The PDK used here is IHP SG13G2 with a modified .lib file: the timing, capacitance and power values were changed, while the .lef, .gds and wire RC files are unchanged. All results below are for the modified .lib, and differ from what the original PDK gives.

## config.mk

```make
export PLATFORM = ihp-sg13g2
export DESIGN_NAME = rv32i_lsu
export DESIGN_NICKNAME = d
export VERILOG_FILES = /design/src/rtl/rv32i_lsu.sv
export SDC_FILE = /design/constraint.sdc
export NUM_CORES = 1
export LEC_CHECK = 0
export BUFFER_PORTS_ARGS = -buffer_cell sg13g2_buf_2
export CAP_MARGIN = 20
export CORE_ASPECT_RATIO = 1.1
export CORE_MARGIN = 30
export CORE_UTILIZATION = 45
export DETAILED_ROUTE_END_ITERATION = 6
export GPL_TIMING_DRIVEN = 0
export HOLD_SLACK_MARGIN = 0.08
export LIB_FILES = /design/modified/sg13g2_stdcell_typ_1p20V_25C.lib
export MAX_ROUTING_LAYER = Metal4
export PLACE_DENSITY = 0.75
export SYNTH_ARGS = -nofsm -noshare
export SYNTH_HDL_FRONTEND = slang
export SYNTH_SLANG_ARGS = --single-unit
```

## constraint.sdc

```tcl
create_clock -name clk -period 1.4 [get_ports clk]
set_input_delay 0.14 -clock clk [delete_from_list [all_inputs] [get_ports clk]]
set_output_delay 0.14 -clock clk [all_outputs]
set_load 0.1 [all_outputs]
```

## src/rtl/rv32i_lsu.sv

```systemverilog
// RV32I load/store unit: converts an effective address and store data into a single
// request/ack data-memory access, with load alignment/extension and error reporting.
module rv32i_lsu #(
  parameter int unsigned TIMEOUT = 255
) (
  input  logic        clk,
  input  logic        rst_n,
  input  logic        start,
  input  logic        is_store,
  input  logic [2:0]  funct3,
  input  logic [31:0] addr,
  input  logic [31:0] store_data,
  output logic        busy,
  output logic        done,
  output logic [31:0] load_data,
  output logic        misaligned,
  output logic        fault,
  output logic        mem_req,
  output logic        mem_we,
  output logic [31:0] mem_addr,
  output logic [31:0] mem_wdata,
  output logic [3:0]  mem_be,
  input  logic        mem_ack,
  input  logic [31:0] mem_rdata
);
  localparam int unsigned CNT_W = 16;

  typedef enum logic [1:0] {S_IDLE, S_REQ, S_DONE} state_t;

  state_t           state_q, state_d;
  logic             is_store_q, is_store_d;
  logic [2:0]       f3_q, f3_d;
  logic [1:0]       off_q, off_d;
  logic [CNT_W-1:0] cnt_q, cnt_d, cnt_inc;

  logic        busy_d, done_d, misaligned_d, fault_d, mem_req_d, mem_we_d;
  logic [31:0] load_data_d, mem_addr_d, mem_wdata_d;
  logic [3:0]  mem_be_d;

  logic        legal, misal, timeout_hit;
  logic [31:0] lane, ext;

  // Request legality and natural alignment, judged on the live inputs
  always_comb begin
    if (is_store) legal = (funct3[2] == 1'b0) && (funct3[1:0] != 2'b11);
    else          legal = (funct3[1:0] != 2'b11) && !(funct3[2] && funct3[1]);
    case (funct3[1:0])
      2'b01:   misal = addr[0];
      2'b10:   misal = addr[1] | addr[0];
      default: misal = 1'b0;
    endcase
  end

  // Selected read lane, then sign- or zero-extension by the captured funct3
  always_comb begin
    lane = mem_rdata >> {off_q, 3'b000};
    case (f3_q)
      3'b000:  ext = {{24{lane[7]}}, lane[7:0]};
      3'b001:  ext = {{16{lane[15]}}, lane[15:0]};
      3'b100:  ext = {24'd0, lane[7:0]};
      3'b101:  ext = {16'd0, lane[15:0]};
      default: ext = lane;
    endcase
  end

  assign cnt_inc     = cnt_q + CNT_W'(1);
  assign timeout_hit = (cnt_inc == CNT_W'(TIMEOUT));

  // Next state and next registered outputs
  always_comb begin
    state_d      = state_q;
    is_store_d   = is_store_q;
    f3_d         = f3_q;
    off_d        = off_q;
    cnt_d        = cnt_q;
    done_d       = 1'b0;
    load_data_d  = load_data;
    misaligned_d = misaligned;
    fault_d      = fault;
    mem_req_d    = mem_req;
    mem_we_d     = mem_we;
    mem_addr_d   = mem_addr;
    mem_wdata_d  = mem_wdata;
    mem_be_d     = mem_be;
    case (state_q)
      S_IDLE: begin
        if (start) begin
          is_store_d   = is_store;
          f3_d         = funct3;
          off_d        = addr[1:0];
          load_data_d  = 32'd0;
          misaligned_d = 1'b0;
          fault_d      = 1'b0;
          if (!legal) begin
            fault_d = 1'b1;
            done_d  = 1'b1;
            state_d = S_DONE;
          end else if (misal) begin
            misaligned_d = 1'b1;
            done_d       = 1'b1;
            state_d      = S_DONE;
          end else begin
            cnt_d      = '0;
            mem_req_d  = 1'b1;
            mem_we_d   = is_store;
            mem_addr_d = {addr[31:2], 2'b00};
            case (funct3[1:0])
              2'b00: begin
                mem_be_d    = 4'b0001 << addr[1:0];
                mem_wdata_d = {4{store_data[7:0]}};
              end
              2'b01: begin
                mem_be_d    = 4'b0011 << addr[1:0];
                mem_wdata_d = {2{store_data[15:0]}};
              end
              default: begin
                mem_be_d    = 4'b1111;
                mem_wdata_d = store_data;
              end
            endcase
            state_d = S_REQ;
          end
        end
      end
      S_REQ: begin
        if (mem_ack) begin
          mem_req_d   = 1'b0;
          load_data_d = is_store_q ? 32'd0 : ext;
          done_d      = 1'b1;
          state_d     = S_DONE;
        end else if (timeout_hit) begin
          mem_req_d = 1'b0;
          fault_d   = 1'b1;
          done_d    = 1'b1;
          state_d   = S_DONE;
        end else begin
          cnt_d = cnt_inc;
        end
      end
      S_DONE:  state_d = S_IDLE;
      default: state_d = S_IDLE;
    endcase
    busy_d = (state_d != S_IDLE);
  end

  // State and output registers
  always_ff @(posedge clk or negedge rst_n) begin
    if (!rst_n) begin
      state_q    <= S_IDLE;
      is_store_q <= 1'b0;
      f3_q       <= 3'd0;
      off_q      <= 2'd0;
      cnt_q      <= '0;
      busy       <= 1'b0;
      done       <= 1'b0;
      load_data  <= 32'd0;
      misaligned <= 1'b0;
      fault      <= 1'b0;
      mem_req    <= 1'b0;
      mem_we     <= 1'b0;
      mem_addr   <= 32'd0;
      mem_wdata  <= 32'd0;
      mem_be     <= 4'd0;
    end else begin
      state_q    <= state_d;
      is_store_q <= is_store_d;
      f3_q       <= f3_d;
      off_q      <= off_d;
      cnt_q      <= cnt_d;
      busy       <= busy_d;
      done       <= done_d;
      load_data  <= load_data_d;
      misaligned <= misaligned_d;
      fault      <= fault_d;
      mem_req    <= mem_req_d;
      mem_we     <= mem_we_d;
      mem_addr   <= mem_addr_d;
      mem_wdata  <= mem_wdata_d;
      mem_be     <= mem_be_d;
    end
  end
endmodule
```

## ihp-sg13g2_excerpts/config.mk

```make
# Some lines of ihp-sg13g2/config.mk
# The design's config.mk overrides what is set with ?=.
export DONT_USE_CELLS += \
sg13g2_lgcp_1 \
sg13g2_sighold \
sg13g2_slgcp_1 \
sg13g2_dfrbp_2
export CORE_MARGIN ?= 17.5
export PLACE_DENSITY ?= 0.65
export MIN_ROUTING_LAYER    ?= Metal2
export MAX_ROUTING_LAYER    ?= Metal5
```

## ihp-sg13g2_excerpts/tech.lef

```lef
# Some lines of ihp-sg13g2/lef/sg13g2_tech.lef
LAYER Metal1
  TYPE ROUTING ;
  DIRECTION HORIZONTAL ;
  PITCH 0.42 ;
  WIDTH 0.16 ;
END Metal1
LAYER Metal2
  TYPE ROUTING ;
  DIRECTION VERTICAL ;
  PITCH 0.48 ;
  WIDTH 0.20 ;
END Metal2
LAYER Metal3
  TYPE ROUTING ;
  DIRECTION HORIZONTAL ;
  PITCH 0.42 ;
  WIDTH 0.20 ;
END Metal3
LAYER Metal4
  TYPE ROUTING ;
  DIRECTION VERTICAL ;
  PITCH 0.48 ;
  WIDTH 0.20 ;
END Metal4
LAYER Metal5
  TYPE ROUTING ;
  DIRECTION HORIZONTAL ;
  PITCH 0.42 ;
  WIDTH 0.20 ;
END Metal5
# Some lines of ihp-sg13g2/lef/sg13g2_stdcell.lef
SITE CoreSite
  CLASS CORE ;
  SIZE 0.48 BY 3.78 ;
END CoreSite
```

## ihp-sg13g2_excerpts/setRC.tcl

```tcl
# Some lines of ihp-sg13g2/setRC.tcl
# Resistance in kohm and capacitance in pF, per um of wire. Final timing uses extracted values instead.
set_layer_rc -layer Metal2 -resistance 2.53519E-03 -capacitance 1.69121E-04
set_layer_rc -layer Metal3 -resistance 1.54329E-03 -capacitance 1.82832E-04
set_layer_rc -layer Metal4 -resistance 6.31424E-04 -capacitance 1.66454E-04
set_layer_rc -layer Metal5 -resistance 6.84051E-04 -capacitance 8.57431E-05
set_wire_rc -signal -resistance 2.07259E-03 -capacitance 1.73072E-04
set_wire_rc -clock -resistance 2.48603E-03 -capacitance 1.44812E-04
```

## ihp-sg13g2_excerpts/modified/cells.lib

```liberty
/* modified .lib: these are not the original PDK's values */
/* Excerpt of the modified library that the flow read. Cells: for some kinds of gate, the type with
   the most instances after synthesis (run 1). Some cells of the worst setup path after synthesis
   (run 1) are included. Some of that path's arcs have their delay table, with only the index points
   near the path's slews and loads. The other tables are samples, cut to their first index points.
   Other cells, attributes and tables are omitted. */
/* /design/modified/sg13g2_stdcell_typ_1p20V_25C.lib (modified) */
library (sg13g2_stdcell_typ_1p20V_25C) {
  delay_model : table_lookup;
  capacitive_load_unit (1,pf);
  leakage_power_unit : "1pW";
  time_unit : "1ns";
  voltage_unit : "1V";
  nom_voltage : 1.2;
  power_lut_template (POWER_7x7ds1) {
    variable_1 : input_transition_time;
    variable_2 : total_output_net_capacitance;
  }
  lu_table_template (TIMING_DELAY_7x7ds1) {
    variable_1 : input_net_transition;
    variable_2 : total_output_net_capacitance;
  }
  power_lut_template (passive_POWER_7x1ds1) {
    variable_1 : input_transition_time;
  }
  cell (sg13g2_a21oi_1) {
    area : 9.072;
    cell_leakage_power : 109.898;
    pin (Y) {
      direction : "output";
      function : "!((A1*A2)+B1)";
      timing () {
        related_pin : "A1";
        timing_sense : negative_unate;
        timing_type : combinational;
        cell_rise (TIMING_DELAY_7x7ds1) {
          index_1 ("0.0186, 0.0966");
          index_2 ("0.001, 0.0234");
          values ( \
            "0.064267, 0.244823", \
            "0.0995275, 0.289292" \
          );
        }
      }
    }
    pin (A1) {
      direction : "input";
      capacitance : 0.00229058;
    }
    pin (A2) {
      direction : "input";
      capacitance : 0.00231761;
    }
    pin (B1) {
      direction : "input";
      capacitance : 0.0021875;
    }
  }
  cell (sg13g2_and2_1) {
    area : 9.072;
    cell_leakage_power : 247.698;
    pin (X) {
      direction : "output";
      function : "(A*B)";
      timing () {
        related_pin : "A";
        timing_sense : positive_unate;
        timing_type : combinational;
        cell_rise (TIMING_DELAY_7x7ds1) {
          index_1 ("0.0186, 0.0966, 0.174");
          index_2 ("0.001, 0.0234, 0.039");
          values ( \
            "0.119998, 0.244498, 0.323601", \
            "0.178262, 0.304523, 0.383488", \
            "0.216496, 0.344253, 0.423627" \
          );
        }
      }
    }
    pin (A) {
      direction : "input";
      capacitance : 0.00190692;
    }
    pin (B) {
      direction : "input";
      capacitance : 0.00190209;
    }
  }
  cell (sg13g2_buf_1) {
    area : 7.2576;
    cell_leakage_power : 97.079;
    pin (X) {
      direction : "output";
      function : "A";
    }
    pin (A) {
      direction : "input";
      capacitance : 0.00208232;
    }
  }
  cell (sg13g2_buf_2) {
    area : 9.072;
    pin (X) {
      direction : "output";
      function : "A";
      timing () {
        related_pin : "A";
        timing_sense : positive_unate;
        timing_type : combinational;
        cell_rise (TIMING_DELAY_7x7ds1) {
          index_1 ("0.0186, 0.0966, 0.174");
          index_2 ("0.001, 0.0468, 0.078");
          values ( \
            "0.0560683, 0.126202, 0.169967", \
            "0.0935084, 0.164723, 0.20844", \
            "0.117733, 0.190429, 0.234213" \
          );
        }
      }
    }
    pin (A) {
      direction : "input";
      capacitance : 0.00240972;
    }
  }
  cell (sg13g2_dfrbpq_1) {
    area : 48.9888;
    cell_leakage_power : 867.877;
    pin (Q) {
      direction : "output";
      function : "IQ";
      timing () {
        related_pin : "CLK";
        timing_sense : non_unate;
        timing_type : rising_edge;
        cell_fall (TIMING_DELAY_7x7ds1) {
          index_1 ("0.0186, 0.0966");
          index_2 ("0.108, 0.18, 0.3");
          values ( \
            "0.432134, 0.605444, 0.894103", \
            "0.473217, 0.647029, 0.935171" \
          );
        }
      }
    }
    pin (CLK) {
      direction : "input";
      capacitance : 0.00196647;
      internal_power () {
        rise_power (passive_POWER_7x1ds1) {
          index_1 ("0.0186, 0.0966, 0.174");
          values ( \
            "0.0153551, 0.0148181, 0.0148548" \
          );
        }
      }
    }
    pin (D) {
      direction : "input";
      capacitance : 0.00100793;
    }
    pin (RESET_B) {
      direction : "input";
      capacitance : 0.00361153;
    }
    ff (IQ,IQN) {
      clear : "RESET_B'";
      clocked_on : "CLK";
      next_state : "D";
    }
  }
  cell (sg13g2_inv_1) {
    area : 5.4432;
    cell_leakage_power : 59.223;
    pin (Y) {
      direction : "output";
      function : "!(A)";
      timing () {
        related_pin : "A";
        timing_sense : negative_unate;
        timing_type : combinational;
        cell_rise (TIMING_DELAY_7x7ds1) {
          index_1 ("0.0186, 0.0966");
          index_2 ("0.001, 0.0234, 0.039");
          values ( \
            "0.0238551, 0.0984804, 0.148639", \
            "0.0462067, 0.14776, 0.199917" \
          );
        }
      }
    }
    pin (A) {
      direction : "input";
      capacitance : 0.00255203;
    }
  }
  cell (sg13g2_mux2_1) {
    area : 18.144;
    cell_leakage_power : 448.337;
    pin (X) {
      direction : "output";
      function : "(!S*A0)+(S*A1)";
      timing () {
        related_pin : "A0";
        timing_sense : positive_unate;
        timing_type : combinational;
        cell_rise (TIMING_DELAY_7x7ds1) {
          index_1 ("0.0186, 0.0966");
          index_2 ("0.001, 0.0234, 0.039");
          values ( \
            "0.0723191, 0.136964, 0.177597", \
            "0.104828, 0.169777, 0.210499" \
          );
        }
      }
      internal_power () {
        related_pin : "S";
        rise_power (POWER_7x7ds1) {
          index_1 ("0.0186, 0.0966");
          index_2 ("0.001, 0.0234");
          values ( \
            "0.00771525, 0.00803876", \
            "0.00763762, 0.00794472" \
          );
        }
      }
    }
    pin (A0) {
      direction : "input";
      capacitance : 0.00275274;
    }
    pin (A1) {
      direction : "input";
      capacitance : 0.00285576;
    }
    pin (S) {
      direction : "input";
      capacitance : 0.00499981;
    }
  }
  cell (sg13g2_nand2_1) {
    area : 7.2576;
    cell_leakage_power : 147.055;
    pin (Y) {
      direction : "output";
      function : "!(A*B)";
    }
    pin (A) {
      direction : "input";
      capacitance : 0.00271277;
    }
    pin (B) {
      direction : "input";
      capacitance : 0.00279943;
    }
  }
  cell (sg13g2_nand2b_1) {
    area : 9.072;
    pin (Y) {
      direction : "output";
      function : "!(!A_N*B)";
      timing () {
        related_pin : "A_N";
        timing_sense : positive_unate;
        timing_type : combinational;
        cell_fall (TIMING_DELAY_7x7ds1) {
          index_1 ("0.3294, 0.6408");
          index_2 ("0.001, 0.0234");
          values ( \
            "0.178314, 0.300839", \
            "0.224369, 0.350724" \
          );
        }
      }
    }
    pin (A_N) {
      direction : "input";
      capacitance : 0.00210765;
    }
    pin (B) {
      direction : "input";
      capacitance : 0.00284385;
    }
  }
  cell (sg13g2_nor2_2) {
    area : 10.8864;
    pin (Y) {
      direction : "output";
      function : "!(A+B)";
      timing () {
        related_pin : "B";
        timing_sense : negative_unate;
        timing_type : combinational;
        cell_rise (TIMING_DELAY_7x7ds1) {
          index_1 ("0.0186, 0.0966");
          index_2 ("0.001, 0.0234, 0.039");
          values ( \
            "0.0378943, 0.121167, 0.176869", \
            "0.0629336, 0.162555, 0.219508" \
          );
        }
      }
    }
    pin (A) {
      direction : "input";
      capacitance : 0.00586135;
    }
    pin (B) {
      direction : "input";
      capacitance : 0.00566036;
    }
  }
  cell (sg13g2_nor2b_1) {
    area : 9.072;
    cell_leakage_power : 226.649;
    pin (Y) {
      direction : "output";
      function : "!(A+!B_N)";
    }
    pin (A) {
      direction : "input";
      capacitance : 0.00295271;
    }
    pin (B_N) {
      direction : "input";
      capacitance : 0.00228859;
    }
  }
  cell (sg13g2_o21ai_1) {
    area : 9.072;
    cell_leakage_power : 121.574;
    pin (Y) {
      direction : "output";
      function : "!((A1+A2)*B1)";
      timing () {
        related_pin : "A2";
        timing_sense : negative_unate;
        timing_type : combinational;
        cell_rise (TIMING_DELAY_7x7ds1) {
          index_1 ("0.0186, 0.0966");
          index_2 ("0.001, 0.0234");
          values ( \
            "0.0760289, 0.281273", \
            "0.114267, 0.32759" \
          );
        }
      }
      internal_power () {
        related_pin : "B1";
        rise_power (POWER_7x7ds1) {
          index_1 ("0.0186, 0.0966, 0.174");
          index_2 ("0.001, 0.0234, 0.039");
          values ( \
            "0.00253743, 0.0033069, 0.00329548", \
            "0.00230764, 0.00295326, 0.00301165", \
            "0.0025298, 0.00273652, 0.00294082" \
          );
        }
      }
    }
    pin (A1) {
      direction : "input";
      capacitance : 0.00310183;
    }
    pin (A2) {
      direction : "input";
      capacitance : 0.00307335;
    }
    pin (B1) {
      direction : "input";
      capacitance : 0.00295286;
    }
  }
  cell (sg13g2_or2_1) {
    area : 9.072;
    cell_leakage_power : 119.491;
    pin (X) {
      direction : "output";
      function : "(A+B)";
      timing () {
        related_pin : "A";
        timing_sense : positive_unate;
        timing_type : combinational;
        cell_rise (TIMING_DELAY_7x7ds1) {
          index_1 ("0.0186, 0.0966");
          index_2 ("0.001, 0.0234");
          values ( \
            "0.0631307, 0.137022", \
            "0.104754, 0.179231" \
          );
        }
      }
    }
    pin (A) {
      direction : "input";
      capacitance : 0.00241938;
    }
    pin (B) {
      direction : "input";
      capacitance : 0.00225118;
    }
  }
  cell (sg13g2_tielo) {
    area : 7.2576;
    cell_leakage_power : 65.9467;
    pin (L_LO) {
      direction : "output";
      function : "0";
    }
  }
  cell (sg13g2_xor2_1) {
    area : 14.5152;
    cell_leakage_power : 247.655;
    pin (X) {
      direction : "output";
      function : "(A^B)";
      timing () {
        related_pin : "A";
        timing_sense : non_unate;
        timing_type : combinational;
        cell_rise (TIMING_DELAY_7x7ds1) {
          index_1 ("0.0186, 0.0966, 0.174");
          index_2 ("0.001, 0.0234, 0.039");
          values ( \
            "0.0640116, 0.207827, 0.306326", \
            "0.0952002, 0.243906, 0.342725", \
            "0.114287, 0.274277, 0.373923" \
          );
        }
      }
    }
    pin (A) {
      direction : "input";
      capacitance : 0.00614744;
    }
    pin (B) {
      direction : "input";
      capacitance : 0.0054951;
    }
  }
}
```

Results with the modified .lib:
* Yosys cells after proc, flatten, opt, wreduce, memory -nomap -nowiden
Index checks and enable logic that the tools add are counted.
Word-level totals: flip-flop bits (word level) 128, word-level logic and storage cells 92, input port bits 104
Cells by class: muxes and demuxes 39, equal/unequal tests 16, add/subtract/negate cells 1, shift-type cells 3, bitwise operators 3, reductions and logical operators 15
Operators with widths (number):
- $pmux W32 S2 | 2
- $pmux W32 S4 | 1
- $mux W32 | 3
- $mux W16 | 5
- $pmux W16 S2 | 1
- $shr A32 B5 Y32 | 1
- $add A16 B1 Y16 const B | 1
- $eq A16 B8 Y1 const B | 1
- $mux W1 | 16
- $ne A2 B2 Y1 const B | 8
- $mux W2 | 5
- $pmux W1 S2 | 4
- $pmux W4 S2 | 1
- $reduce_and A4 Y1 | 2
- $eq A3 B3 Y1 const B | 2
- $reduce_and A6 Y1 | 1
- $reduce_and A5 Y1 | 1
- $eq A2 B1 Y1 const B | 2
- $logic_not A2 Y1 | 2
- $pmux W2 S2 | 1
- $reduce_bool A2 Y1 | 2
- $shl A1 B2 Y4 const A | 1
- $shl A2 B2 Y4 const A | 1
- $eq A3 B1 Y1 const B | 1
- other kinds (9) | 12

* Depth between registers and ports, before layout
Gate-level depths: netlist (run 1).
depth after elaboration 8, mapped depth 9, depth with buffers taken out 5

* Least setup slack after synthesis (run 1)
OpenSTA, ideal clock, no wires.
path type register to register, from register done (netlist name), to register cnt_q[10], period minus slack after synthesis 1570 ps, arrival 1424 ps, setup slack -170 ps, data required time 1254 ps, stages on the path, launching flop included 8, path buffers 2, cells stage by stage dfrbpq_1 -> nand2b_1 -> buf_8 -> nor2_2 -> and2_1 -> buf_2 -> nand3_1 -> o21ai_1
RTL lines:
- end signal: assignment | RTL line 169 | cnt_q <= cnt_d;
- end: declaration | RTL line 34 | logic [CNT_W-1:0] cnt_q, cnt_d, cnt_inc;

* Worst setup path after layout (run 1)
from register cnt_q[3], to register cnt_q[12]
On the way: cells in the longest elaborated chain, start to end 4, elaborated cells between the ends (all ways) 7, classes of those cells add/sub (1); eq/ne (2); mux (3); reduce/logical (1)
Ends and longest elaborated chain:
- $add A16 B1 Y16 * | RTL line 66 | assign cnt_inc = cnt_q + CNT_W'(1);
- $eq A16 B8 Y1 / $mux W16 (equally long branches) | RTL line 67, 131
- $ne A2 B2 Y1 (no source line) / $mux W16 (equally long branches)
- $reduce_and A6 Y1 (no source line) / $pmux W16 S2 (equally long branches)
Mark *: on every way between the ends. The rest lies on a longest branch, timed or not. The select of a mux whose other input is x is not followed. A chain may end at the register's enable or synchronous reset.

* Cells and area after synthesis (run 1), for the excerpt's cell types
Cells by type:
- dfrbpq_1 | number 127, total area 6221.6 sq um
- o21ai_1 | number 88, total area 798.3 sq um
- nand2_1 | number 69, total area 500.8 sq um
- mux2_1 | number 68, total area 1233.8 sq um
- a21oi_1 | number 66, total area 598.8 sq um
- buf_1 | number 40, total area 290.3 sq um
- inv_1 | number 28, total area 152.4 sq um
- nor2b_1 | number 20, total area 181.4 sq um
- nand2b_1 | number 17, total area 154.2 sq um
- and2_1 | number 14, total area 127.0 sq um
- buf_2 | number 8, total area 72.6 sq um
- or2_1 | number 5, total area 45.4 sq um
- nor2_2 | number 2, total area 21.8 sq um
- xor2_1 | number 1, total area 14.5 sq um
- tielo | number 1, total area 7.3 sq um
- types not in the excerpt (19) | number 91, total area 1113.0 sq um
- all cells | number 645, total area 11533.1 sq um

* Slew, load and delay along the worst setup path after synthesis (run 1)
OpenSTA, ideal clock, no wires.
Start of the path: path type register to register, launch clock arrival 0.0000 ns
Arcs:
- dfrbpq_1 | timing arc CLK->Q, transitions rise->fall, input transition 0.0000 ns, load capacitance 0.1124 pF, cell delay 0.4330 ns, arrival at the output 0.4330 ns
- nand2b_1 | timing arc A_N->Y, transitions fall->fall, input transition 0.3754 ns, load capacitance 0.0078 pF, cell delay 0.2222 ns, arrival at the output 0.6552 ns
- buf_8 | timing arc A->X, transitions fall->fall, input transition 0.0847 ns, load capacitance 0.0257 pF, cell delay 0.1034 ns, arrival at the output 0.7585 ns
- nor2_2 | timing arc B->Y, transitions fall->rise, input transition 0.0274 ns, load capacitance 0.0263 pF, cell delay 0.1363 ns, arrival at the output 0.8948 ns
- and2_1 | timing arc A->X, transitions rise->rise, input transition 0.1530 ns, load capacitance 0.0024 pF, cell delay 0.2144 ns, arrival at the output 1.1092 ns
- buf_2 | timing arc A->X, transitions rise->rise, input transition 0.0528 ns, load capacitance 0.0212 pF, cell delay 0.1036 ns, arrival at the output 1.2128 ns
- nand3_1 | timing arc C->Y, transitions rise->fall, input transition 0.0552 ns, load capacitance 0.0029 pF, cell delay 0.1012 ns, arrival at the output 1.3140 ns
- o21ai_1 | timing arc A2->Y, transitions fall->rise, input transition 0.0885 ns, load capacitance 0.0010 pF, cell delay 0.1103 ns, arrival at the output 1.4243 ns
End of the path: arrival 1.4243 ns, data required time 1.2542 ns, setup slack -0.1701 ns

Results with the modified .lib:
==> results.ini, run 1 <==
[finish]
fillers=1130
antenna_cells=0
area_growth_pct=49.3
fin_nets=1169
seq_area_um2=6240
utilization_pct=68.1
multi_input_area_um2=4720
finalInstanceArea_um2=17200
drive_gt1_share_pct=32.6

[routing]
wl_metal3_um=15600
vias_per_cell=6.20
drc=0
highest_layer=Metal4
drt_iter0_markers=430
routed-wl-metal4_um=1940
num_vias=6600
routed_wl_um=36200
post_drt_wl_per_cell_um=34.0
drt-metal2-wl_um=18700
postRouteAntennaNets=0
firstDrtPassIters=4

[yosys]
ys_types=34
synth_simple_gate_area_share_pct=13.3
yosys_register_bits=127
ys_warn_count=1
synth_xor_area_share_pct=0.126
yosysMostFrequentCell=dfrbpq_1
synth-compound-area-share_pct=15.3
synth_area_per_cell_um2=17.9
ys_seq_area_share_pct=53.9
synth.area.top_cells=dfrbpq_1, mux2_1, o21ai_1
synth_common_cells=dfrbpq_1, o21ai_1, nand2_1
synthMuxAreaShare_pct=11.0
syn_inst=645
synth_top_area_cell=dfrbpq_1
synth.cell_area_um2=11500
synth_comb_area_leader=compound AO/OA/AOI/OAI gates
synth_flop_cell=dfrbpq_1
yosys.area.top_type_share_pct=53.9

[setup_path]
cp_max_fo=5
worstSetupStartpointType=register
crit_type=register to register
r2r-start=cnt_q[3]
critPathLaunch=cnt_q[3]
cp-end-kind=register
r2r_slack_ns=-0.03
required_ns=1.60
cp.arrival_ns=1.63
ff2ff_path_depth=8
r2r-end=cnt_q[12]

[placement]
dp_slack_ns=-0.560
gp_congestion=0.757
dpl.hpwl_um=25800
postPlaceCellArea_um2=13800
io_buffers=203

[cts]
cts_tree=built
clkSlewWorstSetupHoldPaths_ns=0.02
cts_sinks=127
cts_max_path_buffers=3
numCtsBuffers=49
clockRootBuffer=buf_8
htreeDepth=5
worstSkewPairLatency_ns=0.36

[floorplan]
start_util_pct=45.6
die_x_um=213
core_um2=25300
fp-row-count=44
tap_cells=0
die_y_um=228
ioPinCount=210
die-area_um2=48500

[timing]
tightestPinTransition_ns=0.251
setup_viol=2
period_needed_ns=1.43
max_freq_mhz=697
setup_slack_ns=-0.0338
grt_setup_unrepaired=yes
finClkSkew_ns=0.00678
period_share_pct=102
slew_headroom_pct=90.0
drv_fanout=1
slew_violations=0
hold_viol=0

[pwr]
ir_worst_vdd_uv=30600
total_power_mw=24.8
power_density_nw_per_um2=1440
p_leak_nw=786

[grt]
antenna_found_initial=0
grt_max_degree=17
grt_pass1_wl_um=51300
grt_pass1_vias=6660
track_usage_pct=13.2
grt_overflow_total=0

[run_status]
status=complete, but fails checks
violations=fanout limit, setup timing

[job]
cap_violations=0

[min_path]
min_path_cells=3
min_from=mem_rdata[28]
min_path_type=input pin to register
hold_path_end=load_data[28]

## metal layers
layer   global-route usage (%)  vias up
Metal5                       -        -
Metal4                   0.692        0
Metal3                    14.7      281
Metal2                    23.9     3134
Metal1                       -     3185
## metrics by stage
stage | cells | hold WS, ns | TNS [ns]
finish | 1065 | 0.0809 | -0.0432
global placement | 849 | 0.306 | -37.98
CTS | 1038 | 0.0818 | -0.0101
global route | 1065 | 0.0795 | -0.904
floorplan | 646 | 0.246 | -0.0438
detailed placement | 907 | 0.314 | -40.94
## placed cells by master (no fill, tap or decap), types with 18 or more instances in the layout
master	n
buf_16	21
buf_1	108
buf_2	222
nor2b_1	18
o21ai_1	88
dfrbpq_1	119
a21oi_1	52
nand2_1	68
a22oi_1	27
mux2_1	68
buf_8	46
dlygate4sd3_1	64
inv_1	27
## worst max path at each step
stage,to,cells past startpoint
2_1_floorplan,cnt_q[10],7
3_3_place_gp,load_data[17],1
3_5_place_dp,mem_wdata[18],12
4_1_cts,load_data[24],9
5_1_grt,cnt_q[7],7
6_report,cnt_q[12],8
## cell type report
| cell class | count | share of cell area (%) |
|---|---|---|
| inverter | 28 | 0.916 |
| buffer | 53 | 3.55 |
| tie | 2 | 0.0843 |
| clock buffer | 51 | 8.82 |
| sequential | 127 | 36.2 |
| timing repair buffer | 372 | 23.0 |
| multi-input combinational | 432 | 27.4 |
## kinds of logic (layout without fill, tap and decap cells)
logic type / after synthesis / count (layout)
compound gates: 186 / 186
simple gates: 176 / 176
flops: 127 / 127
buf+inv: 85 / 504
mux: 69 / 69
other cells: 1 / 2
xor+xnor: 1 / 1
## report_power, final
part	switching (mW)	total [mW]	internal (mW)
sequential	0.496	9.84	9.34
combinational	5.96	9.04	3.09
clock	1.24	5.92	4.68
## state kept, by name (all words and copies together), names as in the netlist
| signal | cells |
|---|---|
| busy | 1 |
| cnt_q | 16 |
| done | 1 |
| f3_q | 3 |
| fault | 1 |
| is_store_q | 1 |
| load_data | 32 |
| mem_addr | 30 |
| mem_be | 4 |
| mem_req | 1 |
| mem_wdata | 32 |
| mem_we | 1 |
| misaligned | 1 |
| off_q | 2 |
| state_q | 1 |
## repair_timing
item / CTS / global route
setup endpoints to repair: 117 / 99
resized for setup: 59 / 53
cloned: 0 / 0
setup buffers: 20 / 32
hold endpoints to repair: 64 / 1
pin swaps: 20 / 36
hold buffers: 63 / 1
## critical path, stage by stage, from the launching register on
cell and delay [ns]:
dfrbpq_1 0.24, nand4_1 0.18, buf_4 0.13, nor4_2 0.17, buf_2 0.14, buf_1 0.08, buf_2 0.08, nand3b_1 0.12
o21ai_1 0.15
No activity file was read; power rests on OpenSTA's default activity.
==> inputs of run 2 (changes only) <==
--- a/config.mk
+++ b/config.mk
@@ -10,12 +10,13 @@
 export CORE_ASPECT_RATIO = 1.1
 export CORE_MARGIN = 30
 export CORE_UTILIZATION = 45
+export CTS_BUF_LIST = sg13g2_buf_8
 export DETAILED_ROUTE_END_ITERATION = 6
 export GPL_TIMING_DRIVEN = 0
 export HOLD_SLACK_MARGIN = 0.08
 export LIB_FILES = /design/modified/sg13g2_stdcell_typ_1p20V_25C.lib
 export MAX_ROUTING_LAYER = Metal4
-export PLACE_DENSITY = 0.75
+export PLACE_DENSITY = 0.72
 export SYNTH_ARGS = -nofsm -noshare
 export SYNTH_HDL_FRONTEND = slang
 export SYNTH_SLANG_ARGS = --single-unit
==> constraint.sdc (replaced) <==
create_clock -name clk -period 1.5 [get_ports clk]
set_input_delay 0 -clock clk [delete_from_list [all_inputs] [get_ports clk]]
set_output_delay 0 -clock clk [all_outputs]
set_load 0.1 [all_outputs]
Results with the modified .lib:
==> run 2 against run 1 <==
The run ends with fanout limit unresolved. Sequential share of layout area is 1.1 points higher. Flip-flop and latch count stayed put. Fmax is 1.4% higher. Cell count is 0.38% lower. Power is 13% lower. Clock power is 28% lower. Worst hold slack hardly changed. Routed wire length is 2.2% lower. Via count is 2.2% lower. Largest cell class unchanged.
==> results.ini, run 2 (synthesized netlist as in run 1, its figures left out) <==
[floorplan]
fp-row-count=44
core_um2=25300
die-area_um2=48500
ioPinCount=210
die_y_um=228
start_util_pct=45.6
tap_cells=0
die_x_um=213

[setup_path]
cp_max_fo=8
cp.arrival_ns=1.55
required_ns=1.63
cp-end-kind=register
worstSetupStartpointType=register
crit_type=register to register
r2r_slack_ns=0.09

[placement]
io_buffers=203
dpl.hpwl_um=25900
gp_congestion=0.764
postPlaceCellArea_um2=13800

[job]
cap_violations=0

[grt]
grt_pass1_wl_um=51200
grt_max_degree=17
track_usage_pct=13.2
grt_pass1_vias=6631
grt_overflow_total=0
antenna_found_initial=0

[finish]
fillers=1184
finalInstanceArea_um2=16700
antenna_cells=0
seq_area_um2=6230
area_growth_pct=44.7
final_cell_mix=buf_2, dfrbpq_1, buf_1
reg_top3=load_data (32), mem_wdata (32), mem_addr (30)
multi_input_area_um2=4660
drive_gt1_share_pct=30.7
final_common_cell=buf_2
fin_nets=1165

[routing]
drc=0
drt_iter0_markers=521
post_drt_wl_per_cell_um=33.4
num_vias=6458
wl_metal3_um=15800
firstDrtPassIters=5
drt-metal2-wl_um=18000
postRouteAntennaNets=0
vias_per_cell=6.09
routed-wl-metal4_um=1640
routed_wl_um=35400

[cts]
worstSkewPairLatency_ns=0.29
htreeDepth=5
cts_sinks=127
cts_tree=built
clkSlewWorstSetupHoldPaths_ns=0.02
cts_max_path_buffers=3
clockRootBuffer=buf_8
numCtsBuffers=49

[pwr]
power_density_nw_per_um2=1290
p_leak_nw=809
total_power_mw=21.5
ir_worst_vdd_uv=21900

[timing]
drv_fanout=1
setup_viol=0
hold_viol=0
period_share_pct=94.3
slew_violations=0
slew_headroom_pct=90.4
period_needed_ns=1.41
finClkSkew_ns=0.00689
max_freq_mhz=707
tightestPinTransition_ns=0.242

[min_path]
min_path_type=input pin to register

[run_status]
status=complete, but fails checks
violations=fanout limit

==> run 2: repair_timing <==
item / in CTS / in global routing
resized for setup: 38 / 33
pin swaps: 10 / 28
hold buffers: 79 / 0
setup buffers: 12 / 13
endpoints found under the hold margin: 81 / 0
setup endpoints to repair: 112 / 87
==> run 2: cell type report <==
| class | count | share of cell area (%) |
|---|---|---|
| clock inverter | 2 | 0.0652 |
| timing repair buffer | 367 | 23.7 |
| tie | 2 | 0.0869 |
| buffer | 54 | 3.09 |
| multi-input combinational | 432 | 27.9 |
| clock buffer | 49 | 6.92 |
| sequential | 127 | 37.3 |
| inverter | 28 | 0.924 |
==> run 2: where the power goes <==
group	internal, mW	switching (mW)
Clock	3.29	0.988
Sequential	8.71	0.435
Combinational	2.60	5.47
Total	14.6	6.90
==> run 2: stage by stage <==
stage | hold WS [ns] | setup WS (ns) | util, % | TNS, ns | std cells
3_3_place_gp | 0.189 | -0.123 | 52.9 | -3.47 | 849
4_1_cts | 0.0842 | 0.0128 | 65.1 | 0 | 1050
2_1_floorplan | 0.106 | 0.0830 | - | 0 | 646
5_1_grt | 0.110 | -0.0488 | 66.0 | -0.102 | 1061
6_report | 0.0811 | 0.0861 | 66.0 | 0 | 1061
3_5_place_dp | 0.190 | -0.489 | 54.6 | -33.32 | 909
==> run 2: final timing paths <==
check                           cells after the start            end          start
min in group asynchronous                           3   mem_wdata[9]          rst_n
worst max-delay path                               10  mem_wdata[22]           done
worst min register to register                      2  mem_wdata[11]  mem_wdata[11]
max in group asynchronous                           5  mem_wdata[26]          rst_n
worst min-delay path                                4        f3_q[0]      funct3[0]
worst max register to register                     10  mem_wdata[22]           done
==> run 2: routing by layer <==
metal | GRT usage [%] | share of wire [%] | vias to the layer above
Metal1 | - | - | 3175
Metal2 | 23.6 | 51 | 3041
Metal3 | 15.0 | 44 | 242
Metal4 | 0.491 | 4.6 | 0
Metal5 | - | 0 | -
==> run 2: worst max-delay path, cell delays in order, from the launching register on <==
cell	delay [ns]
dfrbpq_2	0.23
nor2b_2	0.05
nor2b_2	0.10
buf_2	0.09
buf_8	0.09
nand2_2	0.04
buf_4	0.11
buf_1	0.12
buf_1	0.21
nand2_1	0.13
o21ai_1	0.08
==> inputs of run 3 (changes only) <==
--- a/config.mk
+++ b/config.mk
@@ -8,14 +8,13 @@
 export BUFFER_PORTS_ARGS = -buffer_cell sg13g2_buf_2
 export CAP_MARGIN = 20
 export CORE_ASPECT_RATIO = 1.1
-export CORE_MARGIN = 30
+export CORE_MARGIN = 25
 export CORE_UTILIZATION = 45
 export CTS_BUF_LIST = sg13g2_buf_8
 export DETAILED_ROUTE_END_ITERATION = 6
 export GPL_TIMING_DRIVEN = 0
-export HOLD_SLACK_MARGIN = 0.08
+export HOLD_SLACK_MARGIN = 0.06
 export LIB_FILES = /design/modified/sg13g2_stdcell_typ_1p20V_25C.lib
-export MAX_ROUTING_LAYER = Metal4
 export PLACE_DENSITY = 0.72
 export SYNTH_ARGS = -nofsm -noshare
 export SYNTH_HDL_FRONTEND = slang
Results with the modified .lib:
==> run 3 against run 2 <==
The flow still finishes with violations (fanout limit). Power barely moved. Flip-flop and latch count did not move. Non-clock buffer count fell by 5. Combinational power barely moved. Count of clock-buffer cells in the layout did not move. Critical endpoint is now mem_wdata[23]. Utilization fell by 0.20 points. Register-to-register slack barely moved. Setup slack got worse by 0.012 ns. Fmax fell by 0.84%. Design area fell by 0.30%. Clock skew rose by 0.00063 ns. Highest routed layer is now Metal5.
==> results.ini, run 3 (synthesized netlist as in run 1, its figures left out) <==
[grt]
antenna_found_initial=0
grt_max_degree=17
grt_pass1_wl_um=50300
track_usage_pct=10.2
grt_overflow_total=0
grt_pass1_vias=6548

[setup_path]
cpPeakStageDelay_ns=0.23
cp_max_fo=8
r2r-start=done
worstSetupStartpointType=register
r2r_slack_ns=0.07
slowest_stage=dfrbpq_2
critPathLaunch=done
crit_family=buffers and inverters
crit_type=register to register
path_depth=11
path_buf_inv=6
required_ns=1.62
cp.arrival_ns=1.55
crit_top_cell=buf_4
ff2ff_path_depth=11
r2r-end=mem_wdata[23]
path_cells=nor2b_2, nor2b_1, buf_2, buf_4, nand2_2, buf_4, buf_4, buf_2, buf_4, nand2_2, o21ai_1
crit_path_end=mem_wdata[23]
cp-end-kind=register

[floorplan]
die_x_um=203
ioPinCount=210
die_y_um=218
core_um2=25300
fp-row-count=44
start_util_pct=45.6
tap_cells=0
die-area_um2=44200

[cts]
numCtsBuffers=49
cts_max_path_buffers=3
cts_tree=built
clockRootBuffer=buf_8
clkSlewWorstSetupHoldPaths_ns=0.02
worstSkewPairLatency_ns=0.29
cts_sinks=127
htreeDepth=5

[routing]
drc=0
vias_per_cell=6.20
firstDrtPassIters=4
drt_iter0_markers=355
routed_wl_um=34800
num_vias=6545
postRouteAntennaNets=0
post_drt_wl_per_cell_um=32.9

[finish]
drive_gt1_share_pct=31.4
final_cell_mix=buf_2, dfrbpq_1, buf_1, o21ai_1, dlygate4sd3_1
fin_nets=1160
area_growth_pct=44.3
final_common_cell=buf_2
reg_top3=load_data (32), mem_wdata (32), mem_addr (30)
antenna_cells=0
finalInstanceArea_um2=16600

[run_status]
status=complete, but fails checks
violations=fanout limit

[timing]
drv_fanout=1
max_freq_mhz=701
finClkSkew_ns=0.00752
grt_setup_unrepaired=yes
period_needed_ns=1.43
setup_viol=0
tightestPinTransition_ns=0.245
period_share_pct=95.1
slew_violations=0
slew_headroom_pct=90.2
hold_viol=0
setup_tns_ns=0

[placement]
postPlaceCellArea_um2=13800
io_buffers=203
dpl.hpwl_um=24900
gp_congestion=0.598

[job]
cap_violations=0

[pwr]
power_density_nw_per_um2=1290
ir_worst_vdd_uv=26600
p_leak_nw=805

[min_path]
min_path_type=input pin to register

[run 3: cell type report]
cell class,count,area (um2)
tie,2,14.5
fill,1214,8660
inverter,28,154
clock buffer,49,1160
buffer,55,552
clock inverter,2,10.9
timing repair buffer,361,3850
multi-input combinational,432,4680
sequential,127,6230
[run 3: where the power goes]
| part | internal (mW) | total (mW) | switching, mW |
|---|---|---|---|
| clock | 3.29 | 4.28 | 0.992 |
| sequential | 8.71 | 9.14 | 0.431 |
| combinational | 2.58 | 8.05 | 5.47 |
| total | 14.6 | 21.5 | 6.89 |
[run 3: worst min-delay path by stage]
stage | from | endpoint | slack [ns] | cells after the start
floorplan | rst_n | busy | 0.11 | 0
global placement | addr[3] | mem_addr[3] | 0.19 | 2
detailed placement | addr[17] | mem_addr[17] | 0.19 | 2
CTS | addr[1] | mem_be[3] | 0.06 | 3
global route | addr[1] | mem_be[3] | 0.08 | 3
finish | addr[1] | mem_be[3] | 0.09 | 3
[run 3: per-layer routing]
layer,wire length (um),vias up,GRT usage (%)
Metal1,-,3175,-
Metal2,17400,3077,25.6
Metal3,15200,289,15.7
Metal4,2180,4,0.702
Metal5,13,-,0
[run 3: through the flow]
step                worst slack (ns)  cells  power [mW]  util [%]  hold WS (ns)
global placement              -0.133    849        16.4      52.9         0.189
floorplan                     0.0830    646        14.6         -         0.106
CTS                          0.00281   1046        21.3      65.0        0.0621
global route                 -0.0369   1056        22.1      65.8        0.0841
detailed placement            -0.466    907        16.7      54.6         0.190
finish                        0.0741   1056        21.5      65.8        0.0851
[run 3: tightest hold or removal path: cells and delay by family]
kind / cells / cell delay, ns
buf+inv: 1 / 0.12
compound gates: 2 / 0.22
[run 3: what timing repair did]
item | CTS | global route
endpoints found under the setup margin | 111 | 95
endpoints found under the hold margin | 79 | 0
pin swaps | 11 | 22
gates resized for setup | 40 | 33
setup buffers | 12 | 15
hold buffers | 76 | 0
